The PDK used here is ASAP7 with modified .lib files: the timing, capacitance and power values were changed, while the .lef, .gds and wire RC files are unchanged. All results below are for the modified .lib, and differ from what the original PDK gives.

## src/rtl/prio_encoder42_pkg.sv

```systemverilog
// prio_enc42_pkg: shared types and constants for the 4-to-2 priority encoder.
//   enc_state_t : handshake FSM states (IDLE, OFFER)
//   N_REQ       : number of request lines
//   CODE_W      : width of the encoded index
//   onehot()    : expands a code into its one-hot request line
package prio_enc42_pkg;

  localparam int N_REQ  = 4;
  localparam int CODE_W = 2;

  typedef enum logic {
    IDLE  = 1'b0,
    OFFER = 1'b1
  } enc_state_t;

  // Expand an encoded index into the matching one-hot request line.
  function automatic logic [N_REQ-1:0] onehot(input logic [CODE_W-1:0] code);
    onehot = 4'b0001 << code;
  endfunction

endpackage

```

## src/rtl/prio_encoder42_if.sv

```systemverilog
// prio_encoder42_if: request/offer bundle of the 4-to-2 priority encoder.
//   en, d, ready       : driven by the producer/consumer side (master)
//   y, valid, pending  : driven by the encoder (slave)
interface prio_encoder42_if;
  import prio_enc42_pkg::*;

  logic              en;
  logic [N_REQ-1:0]  d;
  logic              ready;
  logic [CODE_W-1:0] y;
  logic              valid;
  logic [N_REQ-1:0]  pending;

  modport master (output en, d, ready, input y, valid, pending);
  modport slave  (input en, d, ready, output y, valid, pending);

endinterface

```

## src/rtl/prio_encoder42_pick.sv

```systemverilog
// prio_pick: combinational picker selecting one index out of a pending mask.
//   pend : pending request mask (must be non-zero for a meaningful result)
//   last : previously granted index (only with PRIO_ENC42_ROUND_ROBIN_EN)
//   idx  : chosen index
// Build option PRIO_ENC42_ROUND_ROBIN_EN: search last-1, last-2, last-3, last
// (mod 4), so the just-granted index has lowest priority. Without it the
// priority is fixed, 3 highest and 0 lowest.
module prio_pick
  import prio_enc42_pkg::*;
(
  input  logic [N_REQ-1:0]  pend,
`ifdef PRIO_ENC42_ROUND_ROBIN_EN
  input  logic [CODE_W-1:0] last,
`endif
  output logic [CODE_W-1:0] idx
);

`ifdef PRIO_ENC42_ROUND_ROBIN_EN
  logic              found_s;
  logic [CODE_W-1:0] cand_s;

  // Rotating search: first pending index walking downward from last-1.
  always_comb begin
    idx     = 2'd0;
    found_s = 1'b0;
    cand_s  = 2'd0;
    for (int k = 1; k <= N_REQ; k++) begin
      cand_s = last - CODE_W'(k);
      if (!found_s && pend[cand_s]) begin
        idx     = cand_s;
        found_s = 1'b1;
      end else begin
        found_s = found_s;
      end
    end
  end
`else
  // Fixed priority search: highest set index wins.
  always_comb begin
    if (pend[3]) begin
      idx = 2'd3;
    end else if (pend[2]) begin
      idx = 2'd2;
    end else if (pend[1]) begin
      idx = 2'd1;
    end else if (pend[0]) begin
      idx = 2'd0;
    end else begin
      idx = 2'd0;
    end
  end
`endif

endmodule

```

## src/rtl/prio_encoder42.sv

```systemverilog
// prio_encoder42: registered 4-to-2 priority encoder with sticky request
// latching and a valid/ready output handshake.
//   clk : clock, all state on rising edge
//   rst : synchronous active-high reset
//   bus : prio_encoder42_if.slave (en, d, ready in; y, valid, pending out)
// Build option PRIO_ENC42_ROUND_ROBIN_EN selects rotating priority and adds
// the last-granted register; default is fixed priority 3 > 2 > 1 > 0.
module prio_encoder42
  import prio_enc42_pkg::*;
(
  input  logic              clk,
  input  logic              rst,
  prio_encoder42_if.slave   bus
);

  enc_state_t        state_r;
  logic [CODE_W-1:0] y_r;
  logic              valid_r;
  logic [N_REQ-1:0]  pend_r;
  logic [N_REQ-1:0]  clr_s;
  logic [N_REQ-1:0]  cap_s;
  logic [N_REQ-1:0]  pend_nxt_s;
  logic [CODE_W-1:0] pick_s;
`ifdef PRIO_ENC42_ROUND_ROBIN_EN
  logic [CODE_W-1:0] last_r;
`endif

  prio_pick u_pick (
    .pend (pend_r),
`ifdef PRIO_ENC42_ROUND_ROBIN_EN
    .last (last_r),
`endif
    .idx  (pick_s)
  );

  // Capture mask, retire mask and next pending value. Clearing is applied
  // before capture so a request re-arriving on its transfer edge re-arms.
  always_comb begin
    if (bus.en) begin
      cap_s = bus.d;
    end else begin
      cap_s = 4'b0000;
    end
    if (valid_r && bus.ready) begin
      clr_s = onehot(y_r);
    end else begin
      clr_s = 4'b0000;
    end
    pend_nxt_s = (pend_r & ~clr_s) | cap_s;
  end

  // Pending register, handshake FSM and registered outputs.
  always_ff @(posedge clk) begin
    if (rst) begin
      state_r <= IDLE;
      y_r     <= 2'd0;
      valid_r <= 1'b0;
      pend_r  <= 4'b0000;
`ifdef PRIO_ENC42_ROUND_ROBIN_EN
      last_r  <= 2'd0;
`endif
    end else begin
      pend_r <= pend_nxt_s;
      case (state_r)
        IDLE: begin
          // pick sees the registered mask, never raw d
          if (pend_r != 4'b0000) begin
            y_r     <= pick_s;
            valid_r <= 1'b1;
            state_r <= OFFER;
          end else begin
            valid_r <= 1'b0;
          end
        end
        OFFER: begin
          // y and valid hold until accepted; new requests never preempt
          if (bus.ready) begin
            valid_r <= 1'b0;
            state_r <= IDLE;
`ifdef PRIO_ENC42_ROUND_ROBIN_EN
            last_r  <= y_r;
`endif
          end else begin
            valid_r <= 1'b1;
          end
        end
        default: begin
          valid_r <= 1'b0;
          state_r <= IDLE;
        end
      endcase
    end
  end

  assign bus.y       = y_r;
  assign bus.valid   = valid_r;
  assign bus.pending = pend_r;

endmodule

```

## src/flat_wrapper.sv

```systemverilog
// flat-port wrapper written by rule: the top's interface ports become plain ports
module prio_encoder42_flat import prio_enc42_pkg::*;
  (clk, rst, bus_en, bus_d, bus_ready, bus_y, bus_valid, bus_pending);
  prio_encoder42_if bus_i ();
  input  logic clk;
  input  logic rst;
  input wire logic [$bits(bus_i.en)-1:0] bus_en;
  input wire logic [$bits(bus_i.d)-1:0] bus_d;
  input wire logic [$bits(bus_i.ready)-1:0] bus_ready;
  output wire logic [$bits(bus_i.y)-1:0] bus_y;
  output wire logic [$bits(bus_i.valid)-1:0] bus_valid;
  output wire logic [$bits(bus_i.pending)-1:0] bus_pending;
  assign bus_i.en = bus_en;
  assign bus_i.d = bus_d;
  assign bus_i.ready = bus_ready;
  assign bus_y = bus_i.y;
  assign bus_valid = bus_i.valid;
  assign bus_pending = bus_i.pending;
  prio_encoder42 u_core (.clk(clk), .rst(rst), .bus(bus_i));
endmodule
```

## config.mk

```make
export PLATFORM = asap7
export DESIGN_NAME = prio_encoder42_flat
export DESIGN_NICKNAME = d
export VERILOG_FILES = /design/src/rtl/prio_encoder42_pkg.sv /design/src/rtl/prio_encoder42_if.sv /design/src/rtl/prio_encoder42_pick.sv /design/src/rtl/prio_encoder42.sv /design/src/flat_wrapper.sv
export SDC_FILE = /design/constraint.sdc
export NUM_CORES = 1
export LEC_CHECK = 0
export ABC_AREA = 1
export BUFFER_PORTS_ARGS = -buffer_cell BUFx2_ASAP7_75t_R
export CAP_MARGIN = 0
export CELL_PAD_IN_SITES_DETAIL_PLACEMENT = 2
export CELL_PAD_IN_SITES_GLOBAL_PLACEMENT = 2
export CORE_MARGIN = 1.2
export CORE_UTILIZATION = 30
export CORNER = TC
export DETAILED_ROUTE_END_ITERATION = 10
export PLACE_DENSITY = 0.84
export SKIP_LAST_GASP = 1
export SLEW_MARGIN = 25
export SYNTH_ARGS = -nofsm -noshare
export SYNTH_HDL_FRONTEND = slang
export SYNTH_SLANG_ARGS = --single-unit
export TC_NLDM_LIB_FILES = /design/modified/asap7sc7p5t_AO_RVT_TT_nldm_211120.lib /design/modified/asap7sc7p5t_INVBUF_RVT_TT_nldm_220122.lib /design/modified/asap7sc7p5t_OA_RVT_TT_nldm_211120.lib /design/modified/asap7sc7p5t_SIMPLE_RVT_TT_nldm_211120.lib /design/modified/asap7sc7p5t_SEQ_RVT_TT_nldm_220123.lib
```

## constraint.sdc

```tcl
# times in ps, capacitances in fF
create_clock -name clk -period 247 [get_ports clk]
set_input_delay 12.35 -clock clk [delete_from_list [all_inputs] [get_ports clk]]
set_output_delay 12.35 -clock clk [all_outputs]
set_load 1 [all_outputs]
```

## asap7_excerpts/config.mk

```make
# Excerpt of asap7/config.mk
# The design's config.mk overrides what is set with ?=.
export DONT_USE_CELLS          = *x1p*_ASAP7* *xp*_ASAP7*
export DONT_USE_CELLS          += SDF* ICG*
export IO_PLACER_H             ?= M4
export IO_PLACER_V             ?= M5
export MIN_ROUTING_LAYER       ?= M2
export MIN_CLK_ROUTING_LAYER   ?= M4
export MAX_ROUTING_LAYER       ?= M7
```

## asap7_excerpts/tech.lef

```lef
# Excerpt of asap7/lef/asap7_tech_1x_201209.lef
LAYER M1
  TYPE ROUTING ;
  DIRECTION VERTICAL ;
  PITCH 0.036 ;
  WIDTH 0.018 ;
END M1
LAYER M2
  TYPE ROUTING ;
  DIRECTION HORIZONTAL ;
  WIDTH 0.018 ;
  PITCH 0.045 0.036 ;
END M2
LAYER M3
  TYPE ROUTING ;
  DIRECTION VERTICAL ;
  PITCH 0.036 ;
  WIDTH 0.018 ;
END M3
LAYER M4
  TYPE ROUTING ;
  DIRECTION HORIZONTAL ;
  PITCH 0.048 ;
  WIDTH 0.024 ;
END M4
LAYER M5
  TYPE ROUTING ;
  DIRECTION VERTICAL ;
  PITCH 0.048 ;
  WIDTH 0.024 ;
END M5
LAYER M6
  TYPE ROUTING ;
  DIRECTION HORIZONTAL ;
  PITCH 0.064 ;
  WIDTH 0.032 ;
END M6
LAYER M7
  TYPE ROUTING ;
  DIRECTION VERTICAL ;
  PITCH 0.064 ;
  WIDTH 0.032 ;
  TYPE ROUTING ;
  DIRECTION VERTICAL ;
END M7
# Excerpt of asap7/lef/asap7sc7p5t_28_R_1x_220121a.lef
SITE asap7sc7p5t
  CLASS CORE ;
  SIZE 0.054 BY 0.270 ;
END asap7sc7p5t
```

## asap7_excerpts/setRC.tcl

```tcl
# Excerpt of asap7/setRC.tcl
# Resistance in kohm and capacitance in fF, per um of wire. Final timing uses extracted values instead.
set_layer_rc -layer M2 -resistance 4.62311E-02 -capacitance 1.84542E-01
set_layer_rc -layer M3 -resistance 3.63251E-02 -capacitance 1.53955E-01
set_layer_rc -layer M4 -resistance 2.03083E-02 -capacitance 1.89434E-01
set_layer_rc -layer M5 -resistance 1.93005E-02 -capacitance 1.71593E-01
set_layer_rc -layer M6 -resistance 1.18619E-02 -capacitance 1.76146E-01
set_layer_rc -layer M7 -resistance 1.25311E-02 -capacitance 1.47030E-01
set_wire_rc -signal -resistance 3.23151E-02 -capacitance 1.73323E-01
set_wire_rc -clock -resistance 5.13971E-02 -capacitance 1.44549E-01
```

## asap7_excerpts/modified/cells.lib

```liberty
/* Modified .lib (not the original ASAP7 values) */
/* Excerpt of the modified library that the flow read. Cells: for some kinds of gate, the type with
   the most total area after synthesis of the first run. Some cells of the worst setup path after
   layout of the first run are included. Some of that path's arcs have their delay table, with only
   the index points near the path's slews and loads. Further tables are examples, with their first
   few index points only. All files have the units and conditions of the first. Other cells,
   attributes and tables are omitted. */
/* /design/modified/asap7sc7p5t_AO_RVT_TT_nldm_211120.lib (modified) */
library (asap7sc7p5t_AO_RVT_TT_nldm_211120) {
  delay_model : table_lookup;
  capacitive_load_unit (1,ff);
  leakage_power_unit : "1pW";
  time_unit : "1ps";
  voltage_unit : "1V";
  nom_voltage : 0.7;
  lu_table_template (delay_template_7x7_x1) {
    variable_1 : input_net_transition;
    variable_2 : total_output_net_capacitance;
  }
  cell (AOI21x1_ASAP7_75t_R) {
    area : 0.11664;
    leakage_power () {
      value : 140.924;
    }
    pin (Y) {
      direction : output;
      function : "(!A1 * !B) + (!A2 * !B)";
      timing () {
        related_pin : "A2";
        timing_sense : negative_unate;
        timing_type : combinational;
        cell_fall (delay_template_7x7_x1) {
          index_1 ("5, 10");
          index_2 ("0.72, 1.44");
          values ( \
            "10.3105, 13.0835", \
            "11.9124, 14.7037" \
          );
        }
      }
    }
    pin (A1) {
      direction : input;
      capacitance : 1.17927;
      rise_capacitance : 1.16476;
      fall_capacitance : 1.17927;
    }
    pin (A2) {
      direction : input;
      capacitance : 1.02109;
      rise_capacitance : 1.02109;
      fall_capacitance : 1.02021;
    }
    pin (B) {
      direction : input;
      capacitance : 1.20243;
      rise_capacitance : 1.20243;
      fall_capacitance : 1.20034;
    }
  }
}
/* /design/modified/asap7sc7p5t_INVBUF_RVT_TT_nldm_220122.lib (modified) */
library (asap7sc7p5t_INVBUF_RVT_TT_nldm_211120) {
  lu_table_template (delay_template_7x7_x1) {
    variable_1 : input_net_transition;
    variable_2 : total_output_net_capacitance;
  }
  cell (BUFx12f_ASAP7_75t_R) {
    area : 0.26244;
    leakage_power () {
      value : 720.32;
    }
    pin (Y) {
      direction : output;
      function : "A";
      timing () {
        related_pin : "A";
        timing_sense : positive_unate;
        timing_type : combinational;
        cell_rise (delay_template_7x7_x1) {
          index_1 ("5, 10");
          index_2 ("5.76, 11.52");
          values ( \
            "12.149, 14.2202", \
            "13.5688, 15.6376" \
          );
        }
      }
    }
    pin (A) {
      direction : input;
      capacitance : 1.82745;
      rise_capacitance : 1.82745;
      fall_capacitance : 1.8263;
    }
  }
  cell (INVx3_ASAP7_75t_R) {
    area : 0.0729;
    leakage_power () {
      value : 150.406;
    }
    pin (Y) {
      direction : output;
      function : "!A";
      timing () {
        related_pin : "A";
        timing_sense : negative_unate;
        timing_type : combinational;
        cell_rise (delay_template_7x7_x1) {
          index_1 ("5, 10");
          index_2 ("1.44, 2.88");
          values ( \
            "6.69578, 9.05494", \
            "8.66251, 11.2015" \
          );
        }
      }
    }
    pin (A) {
      direction : input;
      capacitance : 1.83753;
      rise_capacitance : 1.83637;
      fall_capacitance : 1.83753;
    }
  }
}
/* /design/modified/asap7sc7p5t_OA_RVT_TT_nldm_211120.lib (modified) */
library (asap7sc7p5t_OA_RVT_TT_nldm_211120) {
  lu_table_template (delay_template_7x7_x1) {
    variable_1 : input_net_transition;
    variable_2 : total_output_net_capacitance;
  }
  power_lut_template (power_template_7x7_x1) {
    variable_1 : input_transition_time;
    variable_2 : total_output_net_capacitance;
  }
  cell (OAI21x1_ASAP7_75t_R) {
    area : 0.11664;
    leakage_power () {
      value : 88.2536;
    }
    pin (Y) {
      direction : output;
      function : "(!A1 * !A2) + (!B)";
      timing () {
        related_pin : "A1";
        timing_sense : negative_unate;
        timing_type : combinational;
        cell_rise (delay_template_7x7_x1) {
          index_1 ("5, 10, 20");
          index_2 ("0.72, 1.44");
          values ( \
            "11.3648, 14.4995", \
            "13.0335, 16.1997", \
            "16.4947, 19.8253" \
          );
        }
      }
      internal_power () {
        related_pin : "B";
        when : "(!A1 * A2)";
        rise_power (power_template_7x7_x1) {
          index_1 ("5, 10");
          index_2 ("0.72, 1.44, 2.88");
          values ( \
            "0.367217, 0.371161, 0.377499", \
            "0.356521, 0.363664, 0.36626" \
          );
        }
      }
    }
    pin (A1) {
      direction : input;
      capacitance : 1.17914;
      rise_capacitance : 1.17914;
      fall_capacitance : 1.16287;
    }
    pin (A2) {
      direction : input;
      capacitance : 1.00965;
      rise_capacitance : 1.00965;
      fall_capacitance : 1.00957;
    }
    pin (B) {
      direction : input;
      capacitance : 1.32573;
      rise_capacitance : 1.32346;
      fall_capacitance : 1.32573;
    }
  }
}
/* /design/modified/asap7sc7p5t_SIMPLE_RVT_TT_nldm_211120.lib (modified) */
library (asap7sc7p5t_SIMPLE_RVT_TT_nldm_211120) {
  lu_table_template (delay_template_7x7_x1) {
    variable_1 : input_net_transition;
    variable_2 : total_output_net_capacitance;
  }
  power_lut_template (power_template_7x7_x1) {
    variable_1 : input_transition_time;
    variable_2 : total_output_net_capacitance;
  }
  cell (AND3x2_ASAP7_75t_R) {
    area : 0.10206;
    leakage_power () {
      value : 127.75;
    }
    pin (Y) {
      direction : output;
      function : "(A * B * C)";
      timing () {
        related_pin : "A";
        timing_sense : positive_unate;
        timing_type : combinational;
        cell_rise (delay_template_7x7_x1) {
          index_1 ("5, 10");
          index_2 ("1.44, 2.88, 5.76");
          values ( \
            "33.8892, 39.2271, 48.0706", \
            "35.5605, 41.0289, 49.9099" \
          );
        }
      }
    }
    pin (A) {
      direction : input;
      capacitance : 0.501889;
      rise_capacitance : 0.500791;
      fall_capacitance : 0.501889;
    }
    pin (B) {
      direction : input;
      capacitance : 0.468184;
      rise_capacitance : 0.468184;
      fall_capacitance : 0.458464;
    }
    pin (C) {
      direction : input;
      capacitance : 0.496497;
      rise_capacitance : 0.496497;
      fall_capacitance : 0.486086;
    }
  }
  cell (NAND2x1_ASAP7_75t_R) {
    area : 0.08748;
    leakage_power () {
      value : 94.8849;
    }
    pin (Y) {
      direction : output;
      function : "(!A) + (!B)";
      internal_power () {
        related_pin : "B";
        rise_power (power_template_7x7_x1) {
          index_1 ("5, 10");
          index_2 ("0.72, 1.44");
          values ( \
            "0.205529, 0.213704", \
            "0.197443, 0.203849" \
          );
        }
      }
    }
    pin (A) {
      direction : input;
      capacitance : 0.901067;
      rise_capacitance : 0.901067;
      fall_capacitance : 0.868114;
    }
    pin (B) {
      direction : input;
      capacitance : 0.901201;
      rise_capacitance : 0.899847;
      fall_capacitance : 0.901201;
    }
  }
  cell (NAND2x2_ASAP7_75t_R) {
    area : 0.1458;
    pin (Y) {
      direction : output;
      function : "(!A) + (!B)";
      timing () {
        related_pin : "A";
        timing_sense : negative_unate;
        timing_type : combinational;
        cell_rise (delay_template_7x7_x1) {
          index_1 ("40, 80");
          index_2 ("2.88, 5.76, 11.52");
          values ( \
            "26.2947, 33.3695, 45.4676", \
            "36.0686, 45.6002, 60.65" \
          );
        }
      }
    }
    pin (A) {
      direction : input;
      capacitance : 1.74907;
      rise_capacitance : 1.74907;
      fall_capacitance : 1.68126;
    }
    pin (B) {
      direction : input;
      capacitance : 1.85596;
      rise_capacitance : 1.85471;
      fall_capacitance : 1.85596;
    }
  }
  cell (NOR2x1_ASAP7_75t_R) {
    area : 0.08748;
    leakage_power () {
      value : 46.7758;
    }
    pin (Y) {
      direction : output;
      function : "(!A * !B)";
      timing () {
        related_pin : "A";
        timing_sense : negative_unate;
        timing_type : combinational;
        cell_rise (delay_template_7x7_x1) {
          index_1 ("10, 20, 40");
          index_2 ("0.72, 1.44");
          values ( \
            "14.3448, 18.1061", \
            "17.5202, 21.7056", \
            "21.7545, 26.7961" \
          );
        }
      }
    }
    pin (A) {
      direction : input;
      capacitance : 0.941278;
      rise_capacitance : 0.905918;
      fall_capacitance : 0.941278;
    }
    pin (B) {
      direction : input;
      capacitance : 0.956149;
      rise_capacitance : 0.956149;
      fall_capacitance : 0.953827;
    }
  }
  cell (OR2x2_ASAP7_75t_R) {
    area : 0.08748;
    leakage_power () {
      value : 127.658;
    }
    pin (Y) {
      direction : output;
      function : "(A) + (B)";
      timing () {
        related_pin : "A";
        timing_sense : positive_unate;
        timing_type : combinational;
        cell_rise (delay_template_7x7_x1) {
          index_1 ("20, 40");
          index_2 ("1.44, 2.88, 5.76");
          values ( \
            "18.8603, 21.5304, 26.3469", \
            "23.5739, 26.2742, 31.0991" \
          );
        }
      }
    }
    pin (A) {
      direction : input;
      capacitance : 0.435777;
      rise_capacitance : 0.426094;
      fall_capacitance : 0.435777;
    }
    pin (B) {
      direction : input;
      capacitance : 0.447857;
      rise_capacitance : 0.447857;
      fall_capacitance : 0.446821;
    }
  }
}
/* /design/modified/asap7sc7p5t_SEQ_RVT_TT_nldm_220123.lib (modified) */
library (asap7sc7p5t_SEQ_RVT_TT_nldm_220123) {
  lu_table_template (delay_template_7x7) {
    variable_1 : input_net_transition;
    variable_2 : total_output_net_capacitance;
  }
  power_lut_template (passive_power_template_7x1) {
    variable_1 : input_transition_time;
  }
  cell (DFFHQNx1_ASAP7_75t_R) {
    area : 0.2916;
    leakage_power () {
      value : 248.116;
    }
    pin (QN) {
      direction : output;
      function : "IQN";
      timing () {
        related_pin : "CLK";
        timing_sense : non_unate;
        timing_type : rising_edge;
        cell_fall (delay_template_7x7) {
          index_1 ("5, 10");
          index_2 ("2.88, 5.76");
          values ( \
            "89.0068, 107.771", \
            "91.6315, 110.396" \
          );
        }
      }
    }
    pin (CLK) {
      direction : input;
      capacitance : 0.337063;
      rise_capacitance : 0.336872;
      fall_capacitance : 0.337063;
      internal_power () {
        when : "(!D * !QN)";
        fall_power (passive_power_template_7x1) {
          index_1 ("5, 10, 20");
          values ( \
            "0.591052, 0.587517, 0.581441" \
          );
        }
      }
    }
    pin (D) {
      direction : input;
      capacitance : 0.396764;
      rise_capacitance : 0.396764;
      fall_capacitance : 0.394551;
    }
    ff (IQN,IQNN) {
      clocked_on : "CLK";
      next_state : "!D";
    }
  }
}
```

(results with the modified .lib)
==> The excerpt's cells in the synthesized netlist of the first run <==
{ "synth_cells_by_type": {"columns": ["cell_type", "count", "total_area_um2"], "rows": [
  ["DFFHQNx1", 7, 2.041],
  ["NAND2x1", 11, 0.962],
  ["OAI21x1", 7, 0.816],
  ["AOI21x1", 6, 0.700],
  ["NAND2x2", 2, 0.292],
  ["BUFx12f", 1, 0.262],
  ["INVx3", 3, 0.219],
  ["AND3x2", 1, 0.102],
  ["NOR2x1", 1, 0.087],
  ["OR2x2", 1, 0.087],
  ["types not in the excerpt (5)", 7, 0.525],
  ["total", 47, 6.094]
]} }

==> Cell delays on the worst setup path of the routed design of the first run <==
Extracted parasitics: loads include the wires, and delays are computed at the effective capacitance, not at the whole load.
{ "layout_path_start": {"path_type": "reg2reg", "launch_clk_at_ps": 27.4} }
{ "layout_path_arcs": {"columns": ["cell_type", "arc", "edges", "input_wire_delay_ps", "input_transition_ps", "fanout", "load_fF", "arc_delay_ps", "out_arrival_ps"], "rows": [
  ["DFFHQNx1", "CLK to QN", "rise to fall", 0.0, 10.0, 3, 4.43, 101.5, 128.9],
  ["NAND2x2", "A to Y", "fall to rise", 0.3, 70.6, 4, 3.31, 35.1, 164.3],
  ["OR2x2", "A to Y", "rise to rise", 0.2, 36.5, 1, 1.07, 22.0, 186.5],
  ["AOI21x1", "A2 to Y", "rise to fall", 0.1, 8.0, 1, 1.20, 13.1, 199.6],
  ["NOR2x1", "A to Y", "fall to rise", 0.1, 21.5, 1, 0.54, 16.8, 216.5]
]} }
{ "layout_capture": {"arrival_time_ps": 216.6, "required_ps": 254.4, "setup_slack_ps": 37.8} }

(results with the modified .lib)
==> run summary, run 1 <==
The flow ran to the end, and the final reports show no timing, DRC or antenna violations. Setup violations remaining at the end of the flow were counted as 0. The final worst-path cycle share came out at 0.8469.

The detailed placement HPWL is 105 microns. The type of the worst setup path is reg2reg. For hold timing, the worst endpoint is u_core.bus.pending[1]$_SDFF_PP0_.

The netlist uses 15 different library cells. The top-level port count is 15. The worst hold path was traced through 3 stages. For this run, global-route usage on M2 was measured as 0.05676. The clock period could shrink to 209.2 ps. Of the total synthesized cell area, the portion taken by XOR and XNOR cells is 0. STA classifies the critical path startpoint as a flip-flop. The growth of design area from synthesis to finish came out at 36.85%. The total routing resource utilization after global routing is 0.03605. The most critical setup path has its startpoint at u_core.bus.pending[3]$_SDFF_PP0_.

The number of global-route vias before repair is 498. The netlist area before placement is 6.094 sq um. The proportion of power drawn by the clock network is 0.242.

CTS placed an instance of BUFx2 at the clock tree root. Synthesis produced 47 cells. In the routed design, unresolved DRC markers number 0. Fill cells in the final layout number 141. The combinational share of power is 0.324. The most numerous cell in the Yosys netlist is NAND2x1. The arrival time of the worst setup path came out at 217 ps. The largest family of logic cells by synthesized area is simple AND/OR/NAND/NOR gates. Of the total power, the share spent switching nets is 0.3136. The clock latency on the worst-skew pair is 27 ps. The core region is 19.13 sq um. After detailed routing, the average wire length per cell comes to 1.192 microns. CTS built an H-tree with a depth of 1. The global-route wire length before repair is 214 microns. Grouping stages by cell kind, the critical path spends the most delay in flip-flops. The number of register bits inferred by synthesis is 7.

The share of the synthesized area in compound gates (AO/OA/AOI/OAI) is 0.2488. The die footprint came out at 47.71 sq um. Summing all placed instances gives a cell area of 7.975 sq um. The clock edge transition at the registers on the reported setup and hold paths is 10 ps.

The worst clock skew came out at 1.031 ps. The timing-limited maximum frequency is 4.780 GHz. The share of total power in sequential cells is 0.434. Summed over all cells, the static leakage comes to 6.181 nW. The startpoint identified for the worst hold timing path is bus_d[1]. The overall routed net length is 118 microns.

The diode insertion count for antenna repair is 0. The headroom to the max-slew limit came out at 0.7539. The area occupied by multi-input gates is 3.135 sq um. The detailed-route via count is 426. The width of the die is 6.907 microns. The most used routing layer in global routing is M3. The worst-case vdd ir drop came out at 2914 uV.

After the last flow step, the layout net total stands at 76. The clock sink count is 7. For this run, global-route usage on M4 was measured as 0.03770. The sum of routed wire segments on M2 is 37 microns.

The startpoint identified for the worst register-to-register timing path is u_core.bus.pending[3]$_SDFF_PP0_. For this configuration, the core starts out at a cell density of 0.3186. For this run, global-route usage on M3 was measured as 0.07502.

The finished layout cell area is 8.340 sq um. The total congestion overflow came out at 0. The vias per cell came out at 4.303. The total negative slack for setup checks came out at 0 ps.

The placement row count came out at 16. In this run the power spent charging and discharging nets is 0.00003025 W. After synthesis, the most frequently instantiated cells are 11 x NAND2x1, 7 x DFFHQNx1, 7 x OAI21x1. The slack of the worst reg-to-reg path is 38 ps. Clock tree synthesis inserted a total of 3 buffers. Setup repair after global routing left no endpoint under its margin. The number of max-cap violations came out at 0. The sequential element share of the synthesized area is 0.3349. The number of buffers and inverters on the critical path is 0.

Of the post-synthesis cell area, the dominant cell type holds 0.3349. The most used flip-flop cell after synthesis is DFFHQNx1. TritonCTS built the clock tree. In this run the vertical extent of the chip is 6.907 microns.

For this block, the initial DRC count from the detailed router was 1. The data required time at the worst endpoint came out at 254 ps. The ratio of total power to cell area is 11,570 nW/um^2. The slowest stage of the critical path is the DFFHQNx1 cell. In the post-synthesis netlist, the biggest area contributors are DFFHQNx1 33%, NAND2x1 16%, OAI21x1 13%, AOI21x1 11%, NAND2x2 4.8%. Traced cell by cell, the critical path runs through NAND2x2 -> OR2x2 -> AOI21x1 -> NOR2x1. The pre-antenna-repair detailed-routing pass consisted of 2 iterations. The end of the worst register-to-register path is u_core.bus.y[0]$_SDFFE_PP0P_. The worst setup path is captured at a flip-flop.

The count of port buffers added during placement is 14. The global placement routability congestion is 0.4514. The number of warnings printed during yosys synthesis came out at 1. The path class of the lowest-slack min-delay path is in2reg. Of the total synthesized cell area, the portion taken by AND, OR, NAND and NOR gates is 0.2656. The hold violation count in the final report was 0. The largest net degree at the start of global routing is 7.

For this run, the slowest stage of the critical path takes 102 ps. Of the total synthesized cell area, the portion taken by full adders, half adders and majority gates is 0. The biggest fanout along the worst timing path came out at 4. The library cell occupying the most area in the post-synthesis netlist is DFFHQNx1. The post-synthesis net count came out at 55.

Wire segments on M3 add up to 61 microns in the final route. The total internal power came out at 0.00006621 W. The count of cells along the worst register-to-register path came out at 4.

The residual antenna-violating net count after detailed routing came out at 0. The flip-flop and latch area is 2.041 sq um. The number of pins with negative max-slew slack in the final report is 0. The clock tree buffer depth came out at 2.

The post-synthesis area per instance came out at 0.1297 sq um. The amount of wire on M4 after detailed routing is 17 microns. The proportion of register bits with asynchronous set or reset after synthesis came out at 0. In the final layout, the share of cells above drive strength 1 is 0.4925. The pin slew with the least headroom to its limit came out at 78.74 ps.
## layout by cell type, fill, tap and decap left out
| cell type | netlist | routed |
|---|---|---|
| DFFHQNx1 | 7 | 7 |
| INVx3 | 3 | 3 |
| BUFx2 | 1 | 19 |
| OR3x1 | 1 | 1 |
| AOI21x1 | 6 | 6 |
| INVx8 | 1 | 1 |
| NAND2x1 | 11 | 11 |
| INVx2 | 3 | 3 |
| AND3x2 | 1 | 1 |
| BUFx3 | 0 | 3 |
| OAI21x1 | 7 | 7 |
| NOR2x1 | 1 | 1 |
| OR2x2 | 1 | 1 |
| NAND2x2 | 2 | 2 |
| INVx1 | 1 | 1 |
## worst max-delay path by stage
| stage | end | slack [ps] | cells after the start |
|---|---|---|---|
| 3_5_place_dp | u_core.bus.y[0]$_SDFFE_PP0P_ | 31 | 4 |
| 2_1_floorplan | u_core.bus.y[0]$_SDFFE_PP0P_ | 38 | 4 |
| 5_1_grt | u_core.bus.y[0]$_SDFFE_PP0P_ | 33 | 4 |
| 6_report | u_core.bus.y[0]$_SDFFE_PP0P_ | 38 | 4 |
| 4_1_cts | u_core.bus.y[0]$_SDFFE_PP0P_ | 37 | 4 |
| 3_3_place_gp | u_core.bus.y[0]$_SDFFE_PP0P_ | 35 | 4 |
## flip-flops by register name, indices dropped and copies added (netlist names)
| signal | count |
|---|---|
| u_core.bus.pending | 4 |
| u_core.bus.y | 2 |
| u_core.state_r | 1 |
## worst reg2reg max path, stage by stage (launching register included)
cell,delay [ps]
DFFHQNx1,102
NAND2x2,35
OR2x2,22
AOI21x1,13
NOR2x1,17
## metrics by stage
| step | hold slack (ps) | setup WS [ps] | power, W | utilization | cells |
|---|---|---|---|---|---|
| finish | 2.202 | 37.80 | 0.00009646 | 0.4360 | 99 |
| global placement | 31.26 | 35.46 | 0.00007375 | 0.4169 | 94 |
| global route | 1.886 | 33.25 | 0.0001014 | 0.4360 | 99 |
| floorplan | 18.62 | 38.09 | 0.00006760 | - | 47 |
| CTS | 1.657 | 37.42 | 0.00009785 | 0.4360 | 99 |
| detailed placement | 31.54 | 30.54 | 0.00007411 | 0.4169 | 94 |
## repair_timing
item	in CTS	in global routing
hold endpoints to repair	4	0
gates resized for setup	0	0
hold buffers	1	0
setup buffers	0	0
## layer usage
| metal | up-vias | share of wire |
|---|---|---|
| M1 | 185 | - |
| M5 | 0 | 0.017 |
| M4 | 5 | 0.14 |
| M7 | - | 0 |
| M2 | 211 | 0.31 |
| M6 | 0 | 0 |
| M3 | 25 | 0.52 |
## cell type report
type,count,share of cell area
Sequential cell,7,0.2448
Timing Repair Buffer,18,0.1626
Tap cell,32,0.1119
Inverter,8,0.06993
Multi-Input combinational cell,30,0.3759
Clock buffer,4,0.03497
## power by group through the flow
stage	clock network [W]	registers, W	logic, W
after floorplan	0	0.0000438	0.0000238
after global placement	0	0.0000426	0.0000311
after detailed placement	0	0.0000426	0.0000315
after CTS	0.0000240	0.0000419	0.0000319
after global routing	0.0000259	0.0000420	0.0000335
final	0.0000234	0.0000419	0.0000312
## kinds of logic (layout without fill, tap and decap cells)
logic type | after synthesis | count (layout)
flops | 7 | 7
simple gates | 17 | 17
buf+inv | 10 | 30
compound gates | 13 | 13
No activity file was read; power rests on OpenSTA's default activity.
==> run 2: changes to the inputs <==
==> constraint.sdc (replaced) <==
# times in ps, capacitances in fF
create_clock -name clk -period 210 [get_ports clk]
set_input_delay 10.5 -clock clk [delete_from_list [all_inputs] [get_ports clk]]
set_output_delay 10.5 -clock clk [all_outputs]
set_load 1 [all_outputs]
(results with the modified .lib)
==> run summary, run 2 (same netlist as run 1, synthesis figures left out) <==
The number of iterations in the first detailed-routing pass came out at 2 (unchanged). The critical register-to-register path startpoint is u_core.state_r$_SDFF_PP0_. The worst-case vdd ir drop is 2870 uV (-1.5%). The combinational share of power is 0.348 (+0.024).

The ratio of total power to cell area is 13,360 nW/um^2 (+16%). The number of filler instances in the final layout came out at 145 (+2.8%). The total negative slack for setup checks came out at 0 ps (unchanged). The detailed-route via count came out at 481 (+13%). The hold violation count in the final report came out at 0 (unchanged). The run finished with clean final reports.

The type of the worst setup path is reg2reg. The slack of the worst reg-to-reg path was 16 ps (-22 ps). The biggest fanout along the worst timing path came out at 5 (+1). The flip-flop and latch area is 2.041 sq um (unchanged). The total routing resource utilization after global routing came out at 0.04319 (+0.007141).

The routing usage on M2 is 0.06437 (+0.007612). The worst hold path terminates at u_core.bus.pending[3]$_SDFF_PP0_. The number of pins with negative max-slew slack in the final report came out at 0 (unchanged).

The number of global-route vias before repair is 520 (+4.4%). The number of flip-flops under the largest register name came out at 4 (unchanged). The global-route wire length before repair is 242 microns (+13%).

The count of port buffers added during placement was 14 (unchanged). The total internal power came to 0.00008060 W (+22%). The DRC marker count from the first detailed-route iteration is 9 (+8).

The timing-limited maximum frequency came out at 5.156 GHz (+7.9%). The number of nets in the layout is 82 (+7.9%). The die footprint came out at 47.71 sq um (unchanged).

The number of cells traversed by the worst hold path is 3 (unchanged). The residual antenna-violating net count after detailed routing is 0 (unchanged). The clock edge transition at the registers on the reported setup and hold paths is 11 ps (about the same). The clock buffer count from CTS came out at 3 (unchanged). The placement row count came to 16 (unchanged). The H-tree depth is 1 (unchanged). The library cell used most frequently in the layout, excluding fill and tap cells, is BUFx2. The global routing stage identified its most utilized layer as M3. In this run the critical register-to-register path is captured at u_core.bus.pending[0]$_SDFF_PP0_. The proportion of power drawn by the clock network is 0.243 (about the same). The final core area utilization is 0.4649 (+0.02896). The diode insertion count for antenna repair came out at 0 (unchanged). The per-cell routed wire length came to 1.410 microns (+18%). The root buffer cell chosen for the clock tree is BUFx2.

The final worst-path cycle share came out at 0.9236 (+0.07661). The clock sink count is 7 (unchanged). The share of total power consumed by net switching came out at 0.3218 (+0.008253).

The worst clock skew is 1.013 ps (-0.01805 ps). The pin slew with the least headroom to its limit is 51.84 ps (-26.90 ps). The arrival time of the worst setup path is 207 ps (-10 ps). The M3 global-route usage came to 0.09002 (+0.01500). The net switching power figure came to 0.00003826 W (+26%). The total congestion overflow came out at 0 (unchanged). The minimum clock period is 193.9 ps (-15.25 ps). The core area came out at 19.13 sq um (unchanged). The detailed placement HPWL came out at 118.8 microns (+13%). The count of cells along the worst register-to-register path is 6 (+2). The post-cts resize count came out at 0 (unchanged).

The detailed-route DRC error count is 0 (unchanged). The fraction of final layout cells with drive strength greater than 1 is 0.5342 (+0.04171). In this run the most critical hold path is launched from bus_d[3].

The finished layout cell area came out at 8.894 sq um (+6.6%). Leaving out fill and tap cells, the most frequent cells in the layout are 21 x BUFx2, 11 x NAND2x1, 7 x OAI21x1, 7 x DFFHQNx1. The overall routed net length was 148 microns (+25%). The data required time at the worst endpoint came to 223 ps (-31 ps). The instance area after placement is 8.384 sq um (+5.1%). Setup repair after global routing left no endpoint under its margin.

The number of max-cap violations is 0 (unchanged). The vias per cell is 4.581 (+6.5%). The share of total power in sequential cells is 0.409 (-0.025). The clock latency on the worst-skew pair came to 28 ps (about the same). The headroom to the max-slew limit was 0.8380 (+0.08408). The area occupied by multi-input gates is 3.135 sq um (unchanged). TritonCTS built the clock tree. The largest net degree at the start of global routing came out at 7 (unchanged). The clock tree buffer depth came out at 2 (unchanged). The leakage power figure came to 6.941 nW (+12%). The width of the die came out at 6.907 microns (unchanged). The growth of design area from synthesis to finish came out at 45.94%. The top-level port count came out at 15 (unchanged). The global placement routability congestion came to 0.4505 (-0.20%). The worst hold path belongs to the class in2reg.

The setup-violating endpoint count in the final report came out at 0 (unchanged). The global-route M4 utilization came out at 0.03342 (-0.004284). The initial cell density of the core is 0.3186 (unchanged).

STA classifies the critical path startpoint as a flip-flop. STA classifies the critical path endpoint as a flip-flop. The die boundary height is 6.907 microns (unchanged).
## run 2: changes by cell type in the layout (fill, tap and decap cells not counted)
cell and delta:
BUFx2 +2, BUFx3 +3, BUFx6f +1
## run 2: metal layers
metal	vias to the layer above	share of wire	wire length, microns
M5	0	0.047	7
M3	28	0.51	76
M6	0	0	0
M2	246	0.32	47
M4	10	0.11	17
M1	197	-	-
M7	-	0	0
## run 2: layout make-up
type	instances	area share
clock buffer	4	0.03279
multi-input combinational	30	0.3525
inverter	8	0.06557
tap	32	0.1049
sequential	7	0.2295
timing repair buffer	24	0.2148
## run 2: power groups by stage
stage / sequential [W] / clock, W / combinational [W]
final: 0.0000486 / 0.0000288 / 0.0000414
after global routing: 0.0000489 / 0.0000313 / 0.0000438
after CTS: 0.0000487 / 0.0000292 / 0.0000419
after detailed placement: 0.0000496 / 0 / 0.0000409
after global placement: 0.0000494 / 0 / 0.0000402
after floorplan: 0.0000516 / 0 / 0.0000279
## run 2: metrics by stage
stage,power (W),setup slack (ps),hold slack [ps],instances
2_1_floorplan,0.00007951,1.090,16.77,47
3_3_place_gp,0.00008958,18.12,29.24,98
3_5_place_dp,0.00009044,14.96,29.42,98
4_1_cts,0.0001198,16.37,1.212,105
5_1_grt,0.0001240,8.420,2.128,105
6_report,0.0001189,16.05,1.820,105
## run 2: how the worst max path moves through the flow
| stage | to | slack [ps] | start | depth (start not counted) |
|---|---|---|---|---|
| 6_report | u_core.bus.pending[0]$_SDFF_PP0_ | 16 | u_core.state_r$_SDFF_PP0_ | 6 |
| 2_1_floorplan | u_core.bus.y[0]$_SDFFE_PP0P_ | 1 | u_core.bus.pending[3]$_SDFF_PP0_ | 4 |
| 4_1_cts | u_core.bus.pending[0]$_SDFF_PP0_ | 16 | u_core.state_r$_SDFF_PP0_ | 6 |
| 3_3_place_gp | u_core.bus.y[0]$_SDFFE_PP0P_ | 18 | u_core.bus.pending[3]$_SDFF_PP0_ | 4 |
| 5_1_grt | u_core.bus.pending[0]$_SDFF_PP0_ | 8 | u_core.state_r$_SDFF_PP0_ | 6 |
| 3_5_place_dp | u_core.bus.y[0]$_SDFFE_PP0P_ | 15 | u_core.bus.pending[3]$_SDFF_PP0_ | 4 |
## run 2: what timing repair did
action                    CTS  global route
hold endpoints to repair    5             0
hold buffers                3             0
setup buffers               0             0
## run 2: critical path, stage by stage (launching register included)
cell and delay, ps:
DFFHQNx1 78, BUFx6f 22, INVx8 9, NAND2x2 19, OAI21x1 16, AOI21x1 17, BUFx2 16
==> run 3: changes to the inputs <==
--- a/config.mk
+++ b/config.mk
@@ -8,13 +8,12 @@
 export ABC_AREA = 1
 export BUFFER_PORTS_ARGS = -buffer_cell BUFx2_ASAP7_75t_R
 export CAP_MARGIN = 0
-export CELL_PAD_IN_SITES_DETAIL_PLACEMENT = 2
-export CELL_PAD_IN_SITES_GLOBAL_PLACEMENT = 2
-export CORE_MARGIN = 1.2
-export CORE_UTILIZATION = 30
+export CORE_AREA = 1.2 1.2 5.3 5.5
 export CORNER = TC
 export DETAILED_ROUTE_END_ITERATION = 10
-export PLACE_DENSITY = 0.84
+export DIE_AREA = 0 0 6.5 6.7
+export PLACE_DENSITY = 0.69
+export RECOVER_POWER = 50
 export SKIP_LAST_GASP = 1
 export SLEW_MARGIN = 25
 export SYNTH_ARGS = -nofsm -noshare
(results with the modified .lib)
==> run summary, run 3 (same netlist as run 1, synthesis figures left out) <==
The width of the die came to 6.500 microns (-5.9%). TritonCTS built the clock tree. The number of flip-flops under the largest register name came to 4 (unchanged).

The most common library cell in the layout ignoring fill and taps is BUFx2. The number of nets in the layout is 83 (+1.2%). The post-CTS setup-driven buffer insertion count came out at 0 (unchanged). In this run the most critical hold path is launched from bus_d[2]. The final core area utilization is 0.5396 (+0.07462).

The tree is rooted in a BUFx2. The placement row count came out at 15 (-1). The minimum clock period is 192.6 ps (-1.384 ps). The amount of wire on M4 after detailed routing is 15 microns (-12%). The number of iterations in the first detailed-routing pass is 1 (-1).

The top-level port count was 15 (unchanged). The residual antenna-violating net count after detailed routing came out at 0 (unchanged). The number of max-cap violations is 0 (unchanged).

The number of pins with negative max-slew slack in the final report is 0 (unchanged). The vias per cell was 4.567 (-0.30%). The detailed-route DRC error count came out at 0 (unchanged). The data required time at the worst endpoint came out at 223 ps (about the same). The arrival time of the worst setup path came out at 205 ps (-2 ps). The H-tree depth is 1 (unchanged).

The overall routed net length came to 111 microns (-25%). The worst setup path is of the reg2reg kind. The number of standard cells in the layout, taps in and fillers out is 104 (-0.95%). The total negative slack for setup checks came out at 0 ps (unchanged). The count of cells along the worst register-to-register path came out at 5 (-1). The clock latency on the worst-skew pair is 27 ps (about the same). The length of routed M3 wiring is 50 microns (-34%). The post-cts resize count came out at 0 (unchanged). The worst register-to-register path begins at u_core.bus.y[0]$_SDFFE_PP0P_. The clock tree buffer depth was 2 (unchanged). The end of the worst register-to-register path is u_core.bus.pending[0]$_SDFF_PP0_. The run finished with clean final reports. The final worst-path cycle share is 0.9170 (-0.006590).

The total congestion overflow came out at 0 (unchanged). The biggest fanout along the worst timing path is 2 (-3). The overall power is 0.0001168 W (-1.7%). The number of cells traversed by the worst hold path is 3 (unchanged). The instance area after placement came out at 8.325 sq um (-0.70%). The die boundary height came out at 6.700 microns (-3.0%). The die footprint came out at 43.55 sq um (-8.7%).

The finished layout cell area is 8.850 sq um (-0.49%). The ratio of total power to cell area came out at 13,200 nW/um^2 (-1.2%). The number of placed instances with taps included came out at 96 (-2.0%).

In this run the worst hold path is classified as in2reg. The DRC marker count from the first detailed-route iteration came out at 0 (-9). Setup repair after global routing left no endpoint under its margin. The number of global-route vias before repair came out at 491 (-5.6%). The global placement routability congestion came out at 0.4479 (-0.58%). The detailed placement HPWL came to 91.80 microns (-23%). The core area is 16.40 sq um (-14%). The startpoint class of the critical path is a flip-flop. The worst-case vdd ir drop is 3372 uV (+18%). The clock edge transition at the registers on the reported setup and hold paths is 10 ps (about the same). The detailed-route via count is 475 (-1.2%).

The sum of routed wire segments on M2 came out at 39 microns (-17%). The fraction of final layout cells with drive strength greater than 1 came out at 0.5270 (-0.007220). The clock buffer count from CTS came out at 3 (unchanged).

The initial cell density of the core is 0.3715 (+0.05297). The kind of capture point of the worst setup path is a flip-flop. The worst clock skew is 1.066 ps (+0.05310 ps). The diode insertion count for antenna repair came out at 0 (unchanged). The clock sink count is 7 (unchanged).

The setup-violating endpoint count in the final report is 0 (unchanged). The worst hold path terminates at u_core.bus.pending[2]$_SDFF_PP0_. The top cell types in the final layout, fill and taps aside, are 25 x BUFx2, 11 x NAND2x1, 7 x OAI21x1, 7 x DFFHQNx1, 6 x AOI21x1. The global-route wire length before repair was 196 microns (-19%).

The timing-limited maximum frequency came to 5.193 GHz (+0.72%). The hold violation count in the final report is 0 (unchanged). The count of port buffers added during placement is 14 (unchanged). The largest net degree at the start of global routing came out at 7 (unchanged). The headroom to the max-slew limit came to 0.8313 (-0.006696). The pin slew with the least headroom to its limit is 53.98 ps (+2.143 ps). The leakage power figure came out at 6.840 nW (-1.5%). The per-cell routed wire length came out at 1.067 microns (-24%). The growth of design area from synthesis to finish came out at 45.23%. The total routing resource utilization after global routing is 0.03740 (-0.005797).

The slack of the worst reg-to-reg path came out at 17 ps (about the same).
==> run 3: cell types whose count changed in the layout (fill, tap and decap cells not counted) <==
cell   before  now
INVx1       1    2
BUFx3       6    3
INVx2       3    2
BUFx2      21   25
==> run 3: metrics by stage <==
step,hold slack (ps),setup slack (ps)
finish,2.780,17.44
floorplan,16.77,1.090
global route,2.972,9.581
CTS,2.615,18.05
global placement,28.88,19.05
detailed placement,29.05,18.32
==> run 3: timing repair <==
item                                    CTS  global route
endpoints found under the setup margin    0             0
hold endpoints to repair                  5             0
hold buffers                              4             0
==> run 3: layer usage <==
layer | share of wire | vias up | global-route usage
M1 | - | 199 | -
M2 | 0.35 | 243 | 0.06223
M3 | 0.45 | 24 | 0.07241
M4 | 0.14 | 9 | 0.02910
M5 | 0.054 | 0 | 0.02160
M6 | 0 | 0 | 0
M7 | 0 | - | 0
==> run 3: power breakdown <==
group          total [W]  switching (W)  internal (W)  leakage (nW)
clock          0.0000277      0.0000116     0.0000161         0.240
sequential     0.0000485     0.00000227     0.0000462          1.71
combinational  0.0000406      0.0000225     0.0000181          4.89
==> run 3: how the worst max path moves through the flow <==
stage,start,to,slack [ps],cells after the start
2_1_floorplan,u_core.bus.pending[3]$_SDFF_PP0_,u_core.bus.y[0]$_SDFFE_PP0P_,1,4
3_3_place_gp,u_core.bus.pending[3]$_SDFF_PP0_,u_core.bus.y[0]$_SDFFE_PP0P_,19,4
3_5_place_dp,u_core.bus.pending[3]$_SDFF_PP0_,u_core.bus.y[0]$_SDFFE_PP0P_,18,4
4_1_cts,u_core.bus.y[0]$_SDFFE_PP0P_,u_core.bus.pending[0]$_SDFF_PP0_,18,5
5_1_grt,u_core.bus.y[0]$_SDFFE_PP0P_,u_core.bus.pending[0]$_SDFF_PP0_,10,5
6_report,u_core.bus.y[0]$_SDFFE_PP0P_,u_core.bus.pending[0]$_SDFF_PP0_,17,5
==> run 3: worst max-delay path, stage by stage (launching register included) <==
cell,delay [ps]
DFFHQNx1,90
BUFx3,25
NAND2x1,15
OAI21x1,14
AOI21x1,17
BUFx2,16
==> run 3: layout make-up <==
type | count | area, sq um
well taps | 30 | 0.8748
flip-flops and latches | 7 | 2.041
inverters | 8 | 0.5686
fillers | 98 | 7.552
clock buffers | 4 | 0.2916
repair buffers | 25 | 1.939
multi-input cells | 30 | 3.135
